<file path="config.mk">
export PLATFORM = asap7
export DESIGN_NAME = interrupt_spr_unit
export DESIGN_NICKNAME = d
export VERILOG_FILES = /design/src/rtl/interrupt_spr_unit_pkg.sv /design/src/rtl/interrupt_spr_unit_ic_prio.sv /design/src/rtl/interrupt_spr_unit.sv
export SDC_FILE = /design/constraint.sdc
export NUM_CORES = 1
export LEC_CHECK = 0
export ABC_AREA = 1
export ABC_CLOCK_PERIOD_IN_PS = 350
export BUFFER_PORTS_ARGS = -buffer_cell BUFx3_ASAP7_75t_R
export CAP_MARGIN = 5
export CORE_MARGIN = 0.75
export CORE_UTILIZATION = 45
export CORNER = BC
export DETAILED_ROUTE_END_ITERATION = 8
export MAX_ROUTING_LAYER = M5
export PLACE_DENSITY = 0.7
export SLEW_MARGIN = 20
export SYNTH_ARGS = -nofsm -noshare
export SYNTH_HDL_FRONTEND = slang
export SYNTH_HIERARCHICAL = 1
export SYNTH_MINIMUM_KEEP_SIZE = 0
export SYNTH_SLANG_ARGS = --single-unit
</file>
<file path="constraint.sdc">
# times in ps, capacitances in fF
create_clock -name clk -period 350 [get_ports clk]
set_clock_uncertainty 15 [all_clocks]
set_input_delay 17.5 -clock clk [delete_from_list [all_inputs] [get_ports clk]]
set_output_delay 17.5 -clock clk [all_outputs]
set_load 0.5 [all_outputs]
</file>
<file path="src/rtl/interrupt_spr_unit_pkg.sv">
`default_nettype none
// ============================================================================
// Module      : interrupt_spr_unit_pkg
// Description : Shared constants for the interrupt / SPR unit. Holds the
//               cause-line geometry, the SPR index map and the cause indices.
//               It also provides a helper that widens the masked causes into
//               the 32-bit ECA image.
// Revision    : 1.0 - initial release
// ============================================================================
package interrupt_spr_unit_pkg;

    // Cause-line geometry
    localparam int NCAUSE    = 23;   // cause lines 0..22
    localparam int FIRST_MSK = 6;    // causes below this index ignore SR

    // SPR index map (spr_addr encoding)
    localparam logic [2:0] SPR_SR    = 3'd0;
    localparam logic [2:0] SPR_ESR   = 3'd1;
    localparam logic [2:0] SPR_ECA   = 3'd2;
    localparam logic [2:0] SPR_EPC   = 3'd3;
    localparam logic [2:0] SPR_EDATA = 3'd4;
    localparam logic [2:0] SPR_PTO   = 3'd5;
    localparam logic [2:0] SPR_PTL   = 3'd6;
    localparam logic [2:0] SPR_MODE  = 3'd7;

    // Cause indices (22:7 are external interrupts)
    localparam int CA_RESET = 0;
    localparam int CA_ILL   = 1;
    localparam int CA_MAL   = 2;
    localparam int CA_PFF   = 3;
    localparam int CA_PFLS  = 4;
    localparam int CA_SYSC  = 5;
    localparam int CA_OVF   = 6;

    // Zero-extend the masked cause vector into the 32-bit ECA image.
    function automatic logic [31:0] eca_image(input logic [NCAUSE-1:0] mca);
        return {{(32-NCAUSE){1'b0}}, mca};
    endfunction

endpackage : interrupt_spr_unit_pkg
`default_nettype wire

</file>
<file path="src/rtl/interrupt_spr_unit_ic_prio.sv">
`default_nettype none
// ============================================================================
// Module      : ic_prio
// Description : Combinational cause masking, interrupt request and priority
//               encoding. Causes below FIRST_MSK pass straight through. The
//               rest are gated by the matching SR bit.
// Ports       : ca      in  NCAUSE            raw cause lines
//               sr_msk  in  NCAUSE-FIRST_MSK  SR bits for the maskable causes
//               mca     out NCAUSE            masked causes
//               jisr    out 1                 any masked cause pending
//               il      out 5                 lowest pending index (0 if none)
// Revision    : 1.0 - initial release
// ============================================================================
module ic_prio
    import interrupt_spr_unit_pkg::*;
(
    input  logic [NCAUSE-1:0]         ca,
    input  logic [NCAUSE-1:FIRST_MSK] sr_msk,
    output logic [NCAUSE-1:0]         mca,
    output logic                      jisr,
    output logic [4:0]                il
);

    for (genvar j = 0; j < NCAUSE; j++) begin : g_mask
        if (j < FIRST_MSK) begin : g_fixed
            assign mca[j] = ca[j];
        end else begin : g_masked
            assign mca[j] = ca[j] & sr_msk[j];
        end
    end

    assign jisr = |mca;

    // Scan from the top down so that the lowest set index wins (0 = highest priority).
    always_comb begin
        il = '0;
        for (int j = NCAUSE - 1; j >= 0; j--) begin
            if (mca[j]) begin
                il = 5'(j);
            end
        end
    end

endmodule : ic_prio
`default_nettype wire

</file>
<file path="src/rtl/interrupt_spr_unit.sv">
`default_nettype none
// ============================================================================
// Module      : interrupt_spr_unit
// Description : Interrupt-cause masking plus the special-purpose register
//               file. A taken interrupt (jisr) saves SR/cause/PC/EA into the
//               exception registers and enters system mode on the same edge.
//               eret restores SR from ESR and enters user mode. spr_we
//               performs a movg2s write. Priority is jisr > eret > spr_we.
// Ports       : clk, rst_n (async, active-low)
//               ca[22:0], pc, next_pc, ea, rpt      interrupt context
//               eret, spr_we, spr_addr, spr_wdata   SPR control
//               spr_rdata                           comb read of SPR[spr_addr]
//               sr_out..ptl, mode_out               SPR contents
//               mca, jisr, il                       masked causes / request
// Revision    : 1.0 - initial release
// ============================================================================
module interrupt_spr_unit
    import interrupt_spr_unit_pkg::*;
(
    input  logic              clk,
    input  logic              rst_n,
    input  logic [NCAUSE-1:0] ca,
    input  logic [31:0]       pc,
    input  logic [31:0]       next_pc,
    input  logic [31:0]       ea,
    input  logic              rpt,
    input  logic              eret,
    input  logic              spr_we,
    input  logic [2:0]        spr_addr,
    input  logic [31:0]       spr_wdata,
    output logic [31:0]       spr_rdata,
    output logic [31:0]       sr_out,
    output logic [31:0]       esr_out,
    output logic [31:0]       eca_out,
    output logic [31:0]       epc_out,
    output logic [31:0]       edata_out,
    output logic [31:0]       pto,
    output logic [31:0]       ptl,
    output logic              mode_out,
    output logic [NCAUSE-1:0] mca,
    output logic              jisr,
    output logic [4:0]        il
);

    logic [31:0]       r_sr;
    logic [31:0]       r_esr;
    logic [31:0]       r_eca;
    logic [31:0]       r_epc;
    logic [31:0]       r_edata;
    logic [31:0]       r_pto;
    logic [31:0]       r_ptl;
    logic              r_mode;

    logic [NCAUSE-1:0] w_mca;
    logic              w_jisr;
    logic [4:0]        w_il;

    // Masking always sees the current SR. A new SR only takes effect next cycle.
    ic_prio u_ic_prio (
        .ca     (ca),
        .sr_msk (r_sr[NCAUSE-1:FIRST_MSK]),
        .mca    (w_mca),
        .jisr   (w_jisr),
        .il     (w_il)
    );

    always_ff @(posedge clk or negedge rst_n) begin
        if (!rst_n) begin
            r_sr    <= '0;
            r_esr   <= '0;
            r_eca   <= '0;
            r_epc   <= '0;
            r_edata <= '0;
            r_pto   <= '0;
            r_ptl   <= '0;
            r_mode  <= 1'b0;
        end else if (w_jisr) begin
            // Interrupt entry: any eret / spr_we in the same cycle is dropped.
            r_esr   <= r_sr;
            r_sr    <= '0;
            r_eca   <= eca_image(w_mca);
            r_epc   <= rpt ? pc : next_pc;
            r_edata <= ea;
            r_mode  <= 1'b0;
        end else if (eret) begin
            r_sr    <= r_esr;
            r_mode  <= 1'b1;
        end else if (spr_we) begin
            case (spr_addr)
                SPR_SR:    r_sr    <= spr_wdata;
                SPR_ESR:   r_esr   <= spr_wdata;
                SPR_ECA:   r_eca   <= spr_wdata;  // software may set the upper bits
                SPR_EPC:   r_epc   <= spr_wdata;
                SPR_EDATA: r_edata <= spr_wdata;
                SPR_PTO:   r_pto   <= spr_wdata;
                SPR_PTL:   r_ptl   <= spr_wdata;
                SPR_MODE:  r_mode  <= spr_wdata[0];
                default:   r_mode  <= r_mode;
            endcase
        end
    end

    always_comb begin
        spr_rdata = '0;
        case (spr_addr)
            SPR_SR:    spr_rdata = r_sr;
            SPR_ESR:   spr_rdata = r_esr;
            SPR_ECA:   spr_rdata = r_eca;
            SPR_EPC:   spr_rdata = r_epc;
            SPR_EDATA: spr_rdata = r_edata;
            SPR_PTO:   spr_rdata = r_pto;
            SPR_PTL:   spr_rdata = r_ptl;
            SPR_MODE:  spr_rdata = {31'b0, r_mode};
            default:   spr_rdata = '0;
        endcase
    end

    assign sr_out    = r_sr;
    assign esr_out   = r_esr;
    assign eca_out   = r_eca;
    assign epc_out   = r_epc;
    assign edata_out = r_edata;
    assign pto       = r_pto;
    assign ptl       = r_ptl;
    assign mode_out  = r_mode;
    assign mca       = w_mca;
    assign jisr      = w_jisr;
    assign il        = w_il;

endmodule : interrupt_spr_unit
`default_nettype wire

</file>
; After elaboration in Yosys (flattened, before gate mapping)
; Index checks and enable logic that the tools add are counted.
[totals]
reg_bits = 225
latchBits = 0
ramBits = 0
romBits = 0
input_bits = 159
out_inout_bits = 286
word_cells = 102
n_memories = 0
[classes]
add_sub_neg = 0
n_mul = 0
div = 0
order_cmp = 0
eq_ne = 8
shift = 0
muxes = 49
n_bitwise = 19
n_reduce_logical = 18
[op_table]
columns = op, count
row1 = $mux W32, 21
row2 = $pmux W32 S8, 1
row3 = $mux W5, 23
row4 = $reduce_or A23 Y1, 1
row5 = $and A1 B1 Y1, 17
row6 = $eq A3 B3 Y1 const B, 4
row7 = $reduce_and A3 Y1, 4
row8 = $reduce_bool A2 Y1, 5
row9 = $reduce_bool A3 Y1, 3
row10 = $reduce_and A4 Y1, 2
row11 = $eq A3 B2 Y1 const B, 2
row12 = $mux W1, 4
row13 = $reduce_and A2 Y1, 2
row14 = $eq A3 B1 Y1 const B, 1
row15 = $logic_not A3 Y1, 1
row16 = $ne A2 B1 Y1 const B, 1
row17 = $not A1 Y1, 2

; Depth between registers and ports, before layout
; Gate-level depths: netlist (run 1).
[logic_depth]
word_depth = 24
ltp_mapped = 16
ltp_nobuf = 13

; By module
; The synthesis (run 1) kept the hierarchy.
[modules_own_cells]
columns = module, n_inst, cells_each, area_per_inst_um2
row1 = interrupt_spr_unit, 1, 1784, 232.916
row2 = ic_prio, 1, 82, 7.582

; Worst setup path after synthesis (run 1)
; Ideal clock, no wire load.
[synth_path]
path_kind = register -> register
startpoint = reg r_sr[14], in the netlist sr_out[14]
endpoint = reg r_eca[28], in the netlist eca_out[28]
setup_time_ps = 15.5
t_arrival_ps = 297.2
required_time_ps = 319.5
setup_slack_ps = 22.2
path_stages_with_launch = 15
n_path_buf = 3
synth_period_minus_slack_ps = 327.8
cell_sequence = DFFASRHQNx1 -> INVx1 -> AND2x2 -> INVx1 -> AND3x1 -> AND2x2 -> INVx1 -> OR4x1 -> BUFx6f -> INVx2 -> BUFx2 -> BUFx3 -> NAND2x1 -> OR4x1 -> OAI21x1
[synth_between]
elab_chain_cells = 4
[synth_lines]
columns = element, line
row1 = start: declaration, interrupt_spr_unit.sv:45  ; logic [31:0] r_sr;
row2 = start signal: assignment, interrupt_spr_unit.sv:86  ; r_sr <= r_esr;
row3 = start signal: assignment, interrupt_spr_unit.sv:90  ; SPR_SR: r_sr <= spr_wdata;
row4 = $and A1 B1 Y1 (*), interrupt_spr_unit_ic_prio.sv:28  ; assign mca[j] = ca[j] & sr_msk[j];
row5 = net mca[14], interrupt_spr_unit.sv:40  ; output logic [NCAUSE-1:0] mca,
row6 = $reduce_or A23 Y1 (*), interrupt_spr_unit_ic_prio.sv:32  ; assign jisr = |mca;
row7 = net jisr, interrupt_spr_unit.sv:41  ; output logic jisr,
row8 = $ne A2 B1 Y1 (no line) or $reduce_bool A2 Y1 (tied branches), -
row9 = $reduce_and A3 Y1 (no line), -
row10 = end signal: assignment, interrupt_spr_unit.sv:81  ; r_eca <= eca_image(w_mca);
row11 = end signal: assignment, interrupt_spr_unit.sv:92  ; SPR_ECA: r_eca <= spr_wdata;
row12 = end: declaration, interrupt_spr_unit.sv:47  ; logic [31:0] r_eca;
; Mark *: on every way through the listed nets, which the timed path passes. The rest lies on a longest branch.
; A chain may end at the register's enable or synchronous reset.

; Worst setup path in the final report (run 1)
[layout_path]
startpoint = reg r_sr[19], in the netlist sr_out[19]
endpoint = reg r_pto[9], in the netlist pto[9]
[layout_between]
elab_chain_cells = 4
[layout_lines]
columns = element, line
row1 = $and A1 B1 Y1, interrupt_spr_unit_ic_prio.sv:28
row2 = $reduce_or A23 Y1, interrupt_spr_unit_ic_prio.sv:32
row3 = $not A1 Y1 (no line), -
row4 = $reduce_and A4 Y1 (no line), -
row5 = end signal: assignment, interrupt_spr_unit.sv:95  ; SPR_PTO: r_pto <= spr_wdata;
row6 = end: declaration, interrupt_spr_unit.sv:50  ; logic [31:0] r_pto;
; No other way between the ends.

==> flow_metrics.env, run 1 <==
export IMPL_status="finished, violations left"
export IMPL_violations="negative setup slack"
export IMPL_worstSetupPathType="reg2reg"
export IMPL_synthTopCellsByArea="DFFASRHQNx1 (35%), OAI21x1 (23%), NAND2x1 (8.5%)"
export IMPL_grt_total_usage_pct=21.8
export IMPL_die_y_um=24.6
export IMPL_cp_slowest_cell="DFFASRHQNx1"
export IMPL_syn2layout_area_growth_pct=41.7
export IMPL_hold_class="in2reg"
export IMPL_crit_arrival_ps=403
export IMPL_drc=0
export IMPL_synthArstFlopShare_pct=100
export IMPL_synth_top_cell_area_share_pct=35.5
export IMPL_grt_pass1_vias=20800
export IMPL_layout_commonest_cell="BUFx2"
export IMPL_antenna_left=0
export IMPL_die_area_sq_um=606
export IMPL_seq_area_frac_synth_pct=35.5
export IMPL_portBuffers=444
export IMPL_max_stage_delay_ps=49
export IMPL_antenna_cells=0
export IMPL_num_vias=23300
export IMPL_peakVddDrop_mv=3.66
export IMPL_syn_inst=1866
export IMPL_setup_violations_final=2
export IMPL_dp_hpwl_um=5990
export IMPL_clkTransAtPathRegs_ps=17
export IMPL_vias_per_cell=7.19
export IMPL_worstSkewPairLatency_ps=66
export IMPL_cp_required_ps=393
export IMPL_final_layout_size_suffix_gt1_share_pct=41.6
export IMPL_hold_ws_ps=0.710
export IMPL_yosysTopAreaCell="DFFASRHQNx1"
export IMPL_tns_ps=-11.5
export IMPL_wl_um=8590
export IMPL_cts_buffer_depth=3
export IMPL_synth_avg_cell_area_sq_um=0.129
export IMPL_die_x_um=24.6
export IMPL_core_area_sq_um=529
export IMPL_timing_slew_headroom_pct=47.4
export IMPL_ys_ff_latch=225
export IMPL_max_freq_ghz=2.77
export IMPL_cts_tree="done"
export IMPL_drt_iter0_drc=415
export IMPL_setup_ws_ps=-10.8
export IMPL_cp_max_fo=48
export IMPL_wl_m3_um=4160
export IMPL_period_minus_slack_ps=361
export IMPL_cts_htree_levels=1
export IMPL_dr_wl_m4_um=1320
export IMPL_routedWlPerCell_um=2.65
export IMPL_mostFrequentLayoutCells="BUFx2 (568), BUFx3 (497), OAI21x1 (479)"
export IMPL_place_congestion=0.685
export IMPL_grt_start_max_net_pins=58
export IMPL_synth_area_sq_um=240
export IMPL_rsz0062_at_grt="true"
export IMPL_synth_ff_type="DFFASRHQNx1"
export IMPL_gr_total_overflow=0
export IMPL_ctsRootBufferMaster="BUFx8"
export IMPL_hold_viol=0
export IMPL_yosys_warnings=33
export IMPL_clkSinkCount=225
export IMPL_p_per_area_nw_per_um2=5920
export IMPL_cp_num_buf_inv=4
export IMPL_max_cap_violations=0
export IMPL_core_rowCount=85
export IMPL_critical_path_cell_chain="INVx1 > NAND2x1 > INVx1 > OR4x1 > OR4x2 > NOR2x2 > NAND2x2 > BUFx10 > OAI21x1 > OAI21x1 > BUFx2"
export IMPL_crit_path_start_kind="flip-flop"
export IMPL_wl_m2_um=2750
export IMPL_final_nets=3219
export IMPL_slew_viol_final=0
export IMPL_cp_end_kind="flip-flop"
export IMPL_grt_pass1_wl_um=12600
export IMPL_max_slew_worst_pin_slew_ps=168
export IMPL_io_pins=445
export IMPL_cts_buffers=14
export IMPL_drt_pass1_iterations=4
export IMPL_start_util_pct=45.4
export IMPL_period_share_pct=103
export IMPL_cp_top_family="simple AND/OR/NAND/NOR gates"
export IMPL_ys_types=26
export IMPL_p_leak_nw=202
## registers in the layout, summed over array words and instances, names as in the netlist
register / count
eca_out: 32
edata_out: 32
epc_out: 32
esr_out: 32
mode_out: 1
ptl: 32
pto: 32
sr_out: 32
## synth_stat cells, types with 6 or more instances
master       instances
NAND3x1            122
NAND2x1            234
INVx1              333
NOR2x1             141
OAI22x1             32
BUFx2               98
AND2x4               7
OR4x1               13
OA21x2             100
DFFASRHQNx1        225
INVx2                6
AND2x2               8
BUFx3               37
OAI21x1            479
AOI21x1              9
## kinds of logic after synthesis
| kind of cell | synth area share [%] |
|---|---|
| other | 0.0182 |
| AO/OA/AOI/OAI | 30.0 |
| buffers and inverters | 10.7 |
| flip-flops | 35.5 |
| AND/OR/NAND/NOR | 23.7 |
## through the flow
stage               utilization, %  instance area (sq um)  cells  setup slack (ps)  total power, mW
global placement              55.0                    291   2637              4.45             1.13
global route                  64.4                    341   3237             -22.8             2.06
CTS                           63.4                    335   3193             -3.96             1.99
floorplan                        -                    250   2090              22.2            0.937
finish                        64.4                    341   3237             -10.8             2.02
detailed placement            55.0                    291   2637             -1.67             1.13
## layout make-up
| cell class | instances | area [sq um] |
|---|---|---|
| clock buffer | 21 | 4.91 |
| clock inverter | 2 | 0.160 |
| fill | 2727 | 188 |
| inverter | 339 | 15.0 |
| multi-input combinational | 1162 | 131 |
| sequential | 225 | 85.3 |
| tap | 170 | 4.96 |
| tie | 225 | 9.84 |
| timing repair buffer | 1093 | 89.8 |
## report_power, final
part,switching [mW],total (mW),internal (mW)
combinational,0.320,0.608,0.288
clock,0.365,0.750,0.385
sequential,0.0134,0.661,0.647
## timing repair
action	4_1_cts	5_1_grt
hold endpoints to repair	269	17
setup endpoints to repair	35	204
gates resized for setup	6	44
hold buffers	533	30
pin swaps	0	8
setup buffers	0	14
## path summary, 6_finish.rpt
path	startpoint	endpoint	slack, ps	depth (start not counted)
setup reg to reg	sr_out[19]$_DFFE_PN0P_	pto[9]$_DFFE_PN0P_	-11	11
setup / recovery	sr_out[19]$_DFFE_PN0P_	pto[9]$_DFFE_PN0P_	-11	11
max in group asynchronous	rst_n	ptl[23]$_DFFE_PN0P_	250	6
hold reg to reg	sr_out[14]$_DFFE_PN0P_	sr_out[14]$_DFFE_PN0P_	26	1
min in group asynchronous	rst_n	epc_out[13]$_DFFE_PN0P_	8	6
hold / removal	next_pc[27]	epc_out[27]$_DFFE_PN0P_	0.7	7
## tightest hold or removal path: cells and delay by family
family          cells  cell delay [ps]
buf+inv             4               48
compound gates      3               29
## layer usage
metal	vias up	track usage, %	part of all wire [%]
M6	0	-	0
M3	2229	34.1	48
M1	8094	-	-
M7	-	-	0
M2	12600	38.5	32
M5	0	4.26	4.1
M4	358	4.74	15
Power figures use the tool's default switching activity.
==> run 2, diff against run 1 <==
Settings changed: CTS_BUF_LIST set to BUFx4_ASAP7_75t_R BUFx8_ASAP7_75t_R.
==> run 2 against run 1 <==
Design area is 1.0% higher. Count of clock-buffer cells in the layout increased by 30. The run ends with negative hold slack, negative setup slack unresolved. Sequential share of layout area is 0.25 points lower. Power grew 11%. Hold slack got worse by 1.3 ps. Non-clock buffer count rose by 8. Routed wire length grew 0.85%. Combinational power barely moved. Setup slack improved by 4.6 ps. Global-route usage is 0.20 points higher. Via count increased by 0.27%. First-iteration DRC count fell by 5.3%.
==> flow_metrics.env, run 2 (same netlist as run 1, synthesis figures left out) <==
export IMPL_status="finished, violations left"
export IMPL_violations="negative hold slack, negative setup slack"
export IMPL_hold_class="in2async"
export IMPL_antenna_left=0
export IMPL_place_congestion=0.685
export IMPL_routedWlPerCell_um=2.64
export IMPL_vias_per_cell=7.13
export IMPL_syn2layout_area_growth_pct=43.1
export IMPL_antenna_cells=0
export IMPL_ctsRootBufferMaster="BUFx8"
export IMPL_cts_htree_levels=1
export IMPL_dp_hpwl_um=5990
export IMPL_hold_ws_ps=-0.573
export IMPL_swShare_pct=31.7
export IMPL_drt_pass1_iterations=4
export IMPL_cp_num_buf_inv=6
export IMPL_clkTransAtPathRegs_ps=12
export IMPL_rsz0062_at_grt="true"
export IMPL_die_y_um=24.6
export IMPL_grt_use_m4_pct=5.03
export IMPL_setup_ws_ps=-6.16
export IMPL_grt_total_usage_pct=22.0
export IMPL_clkSinkCount=225
export IMPL_peakVddDrop_mv=3.65
export IMPL_die_x_um=24.6
export IMPL_drc=0
export IMPL_grt_pass1_vias=21100
export IMPL_seq_power_share_pct=29.6
export IMPL_critical_path_cell_chain="INVx1 > AND2x4 > NOR2x1 > INVx1 > NOR2x1 > AND2x2 > INVx1 > OR4x2 > INVx4 > BUFx6f > NAND2x1 > OA21x2 > BUFx2 > OAI21x1"
export IMPL_num_vias=23300
export IMPL_max_stage_delay_ps=46
export IMPL_worstSetupPathType="reg2reg"
export IMPL_startpoint="sr_out[11]$_DFFE_PN0P_"
export IMPL_mostFrequentLayoutCells="BUFx2 (572), BUFx3 (489), OAI21x1 (479)"
export IMPL_n_fill_cell=2681
export IMPL_p_leak_nw=204
export IMPL_slew_viol_final=0
export IMPL_regArea_sq_um=85.3
export IMPL_critPathCapture="epc_out[11]$_DFFE_PN0P_"
export IMPL_crit_path_start_kind="flip-flop"
export IMPL_placed_area_sq_um=291
export IMPL_clkPwrFrac_pct=43.2
export IMPL_core_rowCount=85
export IMPL_core_area_sq_um=529
export IMPL_max_freq_ghz=2.81
export IMPL_path_depth=14
export IMPL_grt_start_max_net_pins=58
export IMPL_combPwrFrac_pct=27.2
export IMPL_reg2reg_slack_ps=-6
export IMPL_reg2reg_from="sr_out[11]$_DFFE_PN0P_"
export IMPL_period_minus_slack_ps=356
export IMPL_use_m2_pct=38.3
export IMPL_dp_slack_ps=-1.67
export IMPL_setup_violations_final=9
export IMPL_cts_buffer_depth=3
export IMPL_worstSkewPairLatency_ps=65
export IMPL_cts_buffers=28
export IMPL_final_cell_area_sq_um=344
export IMPL_grt_busiest_layer="M2"
export IMPL_die_area_sq_um=606
export IMPL_hold_viol=1
export IMPL_start_util_pct=45.4
export IMPL_r2r_end="epc_out[11]$_DFFE_PN0P_"
export IMPL_timing_slew_headroom_pct=41.0
export IMPL_crit_arrival_ps=390
export IMPL_p_per_area_nw_per_um2=6510
export IMPL_final_layout_size_suffix_gt1_share_pct=42.1
export IMPL_path_common_cell="INVx1"
export IMPL_cp_end_kind="flip-flop"
export IMPL_max_slew_worst_pin_slew_ps=189
export IMPL_cp_top_family="simple AND/OR/NAND/NOR gates"
export IMPL_m3_usage_pct=34.8
export IMPL_max_cap_violations=0
export IMPL_cp_max_fo=34
export IMPL_wl_um=8660
export IMPL_grt_pass1_wl_um=12700
export IMPL_io_pins=445
export IMPL_drt_iter0_drc=393
export IMPL_r2r_cells=14
export IMPL_cp_required_ps=384
export IMPL_gr_total_overflow=0
export IMPL_multi_input_area_sq_um=130
export IMPL_final_nets=3241
export IMPL_cts_tree="done"
export IMPL_p_switching_uw=710
export IMPL_intPower_mw=1.53
export IMPL_layout_commonest_cell="BUFx2"
export IMPL_period_share_pct=102
export IMPL_cp_slowest_cell="DFFASRHQNx1"
export IMPL_portBuffers=444
[run 2: cell count changes in the layout (fill, tap and decap cells not counted), moves of 2 or more]
cell,change
NAND2x2,-4
BUFx6f,+6
BUFx16f,-12
NAND2x1,+4
BUFx3,-8
BUFx8,+37
BUFx2,+4
BUFx12f,-2
BUFx4f,+5
BUFx4,+10
[run 2: area by class of cell]
cell class / count / share of cell area, %
Tie cell: 225 / 2.86
Clock inverter: 1 / 0.0169
Timing Repair Buffer: 1101 / 26.3
Multi-Input combinational cell: 1162 / 37.9
Sequential cell: 225 / 24.8
Inverter: 339 / 4.35
Clock buffer: 51 / 2.38
Tap cell: 170 / 1.44
[run 2: metal layers]
layer	vias up	wire [um]
M1	8153	-
M3	2228	4200
M4	348	1350
M6	0	0
M2	12600	2750
M5	0	360
M7	-	0
[run 2: metrics by stage]
stage / utilization (%) / instances / power [mW] / TNS [ps]
after floorplan: - / 2090 / 0.937 / 0
after global placement: 55.0 / 2637 / 1.13 / 0
after detailed placement: 55.0 / 2637 / 1.13 / -5.63
after CTS: 64.1 / 3230 / 2.22 / -1.84
after global routing: 65.0 / 3274 / 2.30 / -7.54
final: 65.0 / 3274 / 2.24 / -32.2
[run 2: repair_timing]
item                                    in CTS  in global routing
gates resized for setup                      4                 46
hold buffers                               541                 31
pin swaps                                    0                  7
endpoints found under the setup margin      15                196
setup buffers                                0                 12
hold endpoints to repair                   269                 13
cloned                                       0                  1
[run 2: power groups by stage]
stage	registers [mW]	clock network (mW)	logic [mW]
3_5_place_dp	0.676	0	0.454
2_1_floorplan	0.675	0	0.262
6_report	0.662	0.968	0.610
3_3_place_gp	0.676	0	0.451
5_1_grt	0.663	1.00	0.633
4_1_cts	0.662	0.967	0.590
[run 2: worst min-delay path, cell delays in order]
cell and delay, ps:
BUFx2 10, BUFx2 11, BUFx2 12, BUFx4f 15
BUFx6f 26
[run 2: how the worst min path moves through the flow]
| stage | from | to | slack, ps | cells after the start |
|---|---|---|---|---|
| after floorplan | rst_n | eca_out[0]$_DFFE_PN0P_ | -14 | 0 |
| after global placement | rst_n | epc_out[29]$_DFFE_PN0P_ | 16 | 1 |
| after detailed placement | rst_n | epc_out[29]$_DFFE_PN0P_ | 16 | 1 |
| after CTS | next_pc[13] | epc_out[13]$_DFFE_PN0P_ | -34 | 4 |
| after global routing | next_pc[28] | epc_out[28]$_DFFE_PN0P_ | -0.3 | 7 |
| final | rst_n | epc_out[13]$_DFFE_PN0P_ | -0.6 | 5 |
==> run 3, diff against run 2 <==
Settings changed: CORE_UTILIZATION 45 to 57, PLACE_DENSITY 0.7 to 0.85.
==> run 3 against run 2 <==
The run still ends with negative hold slack, negative setup slack unresolved. Flip-flop and latch count is the same. Core utilization rose by 19 points. Power is 4.7% lower. Critical path type unchanged. Critical endpoint is now ptl[1]$_DFFE_PN0P_. Largest cell class unchanged. Largest power group unchanged. Highest routed layer unchanged.
==> flow_metrics.env, run 3 (same netlist as run 1, synthesis figures left out) <==
export IMPL_status="finished, violations left"
export IMPL_violations="negative hold slack, negative setup slack"
export IMPL_layout_commonest_cell="BUFx2"
export IMPL_cp_required_ps=406
export IMPL_grt_pass1_vias=22200
export IMPL_syn2layout_area_growth_pct=45.5
export IMPL_seq_power_share_pct=31.1
export IMPL_die_x_um=22.0
export IMPL_final_util_pct=84.2
export IMPL_core_area_sq_um=416
export IMPL_hold_path_depth=8
export IMPL_cts_buffer_depth=3
export IMPL_vias_per_cell=7.46
export IMPL_core_rowCount=75
export IMPL_grt_total_usage_pct=27.2
export IMPL_final_cells=3356
export IMPL_io_pins=445
export IMPL_regArea_sq_um=85.3
export IMPL_timing_slew_headroom_pct=24.2
export IMPL_dp_cells=2615
export IMPL_multi_input_area_sq_um=131
export IMPL_num_vias=25000
export IMPL_n_fill_cell=1520
export IMPL_die_y_um=22.0
export IMPL_peakVddDrop_mv=3.21
export IMPL_hold_viol=1
export IMPL_antenna_left=0
export IMPL_p_leak_nw=207
export IMPL_worstSetupPathType="reg2reg"
export IMPL_intPower_mw=1.42
export IMPL_cts_buffers=27
export IMPL_max_freq_ghz=2.69
export IMPL_mostFrequentLayoutCells="BUFx2 (680), BUFx3 (496), OAI21x1 (479)"
export IMPL_hold_class="in2reg"
export IMPL_max_slew_worst_pin_slew_ps=243
export IMPL_antenna_cells=0
export IMPL_rsz0062_at_grt="true"
export IMPL_clkSinkCount=225
export IMPL_dp_slack_ps=8.75
export IMPL_dp_hpwl_um=5520
export IMPL_p_per_area_nw_per_um2=6100
export IMPL_crit_arrival_ps=428
export IMPL_cts_tree="done"
export IMPL_drt_iter0_drc=632
export IMPL_swShare_pct=33.7
export IMPL_ctsRootBufferMaster="BUFx4"
export IMPL_period_minus_slack_ps=372
export IMPL_period_share_pct=106
export IMPL_final_layout_size_suffix_gt1_share_pct=44.3
export IMPL_total_power_mw=2.13
export IMPL_cp_end_kind="flip-flop"
export IMPL_routedWlPerCell_um=2.75
export IMPL_drc=0
export IMPL_final_nets=3348
export IMPL_r2r_cells=12
export IMPL_start_util_pct=57.9
export IMPL_gr_total_overflow=0
export IMPL_max_cap_violations=0
export IMPL_slew_viol_final=0
export IMPL_combPwrFrac_pct=30.1
export IMPL_grt_pass1_wl_um=12600
export IMPL_grt_start_max_net_pins=61
export IMPL_worstSkewPairLatency_ps=78
export IMPL_clkPwrFrac_pct=38.8
export IMPL_p_switching_uw=720
export IMPL_crit_path_start_kind="flip-flop"
export IMPL_wl_um=9230
export IMPL_drt_pass1_iterations=6
export IMPL_portBuffers=444
export IMPL_cp_max_fo=40
export IMPL_cts_htree_levels=1
export IMPL_setup_ws_ps=-21.7
export IMPL_setup_violations_final=177
export IMPL_die_area_sq_um=486
export IMPL_hold_ws_ps=-0.590
export IMPL_place_congestion=0.713
export IMPL_clkTransAtPathRegs_ps=13
run 3: cell types whose count changed in the layout (fill, tap and decap cells not counted), sizes merged:
cell,change
BUF,+100
INV,+2
run 3: power groups by stage:
| stage | clock [mW] | combinational (mW) | sequential [mW] |
|---|---|---|---|
| final | 0.829 | 0.642 | 0.664 |
| after global routing | 0.848 | 0.659 | 0.664 |
| after CTS | 0.811 | 0.576 | 0.663 |
| after detailed placement | 0 | 0.447 | 0.676 |
| after global placement | 0 | 0.444 | 0.676 |
| after floorplan | 0 | 0.262 | 0.675 |
run 3: what timing repair did:
item / in CTS / in global routing
pin swaps: 1 / 9
hold endpoints to repair: 290 / 61
hold buffers: 535 / 145
gates resized for setup: 9 / 40
endpoints found under the setup margin: 1 / 175
setup buffers: 0 / 14
cloned: 0 / 1
run 3: critical path, stage by stage (launching register included):
cell	delay, ps
DFFASRHQNx1	52
INVx1	22
NAND2x1	22
INVx1	15
OR4x1	35
OR4x2	48
BUFx6f	21
NOR2x2	9
NAND2x2	11
BUFx10	24
OAI21x1	24
OAI21x1	11
BUFx2	15
run 3: per-layer routing:
layer | global-route usage, % | routed length, um | vias up | share of wire [%]
M1 | - | - | 8363 | -
M2 | 44.6 | 2350 | 13000 | 25
M3 | 44.1 | 4650 | 3143 | 50
M4 | 6.77 | 1660 | 580 | 18
M5 | 6.66 | 575 | 0 | 6.2
M6 | - | 0 | 0 | 0
M7 | - | 0 | - | 0
run 3: metrics by stage:
step | TNS (ps) | instance area, sq um | hold slack (ps)
finish | -1196 | 350 | -0.590
CTS | 0 | 336 | -46.0
detailed placement | 0 | 290 | 24.0
global route | -1218 | 350 | -0.211
global placement | 0 | 290 | 23.7
floorplan | 0 | 250 | -14.4
run 3: worst paths after layout:
kind | from | end | slack [ps]
min reg2reg | sr_out[0]$_DFFE_PN0P_ | sr_out[0]$_DFFE_PN0P_ | 26
max in group asynchronous | rst_n | sr_out[24]$_DFFE_PN0P_ | 245
min | ca[5] | eca_out[5]$_DFFE_PN0P_ | -0.6
min in group asynchronous | rst_n | edata_out[27]$_DFFE_PN0P_ | 10
max reg2reg | sr_out[18]$_DFFE_PN0P_ | ptl[1]$_DFFE_PN0P_ | -22
max | sr_out[18]$_DFFE_PN0P_ | ptl[1]$_DFFE_PN0P_ | -22
run 3: layout make-up:
cell class | instances | share of cell area [%]
Sequential cell | 225 | 24.4
Tap cell | 150 | 1.25
Tie cell | 225 | 2.81
Timing Repair Buffer | 1209 | 28.0
Clock buffer | 43 | 1.82
Clock inverter | 3 | 0.0583
Multi-Input combinational cell | 1162 | 37.3
Inverter | 339 | 4.30
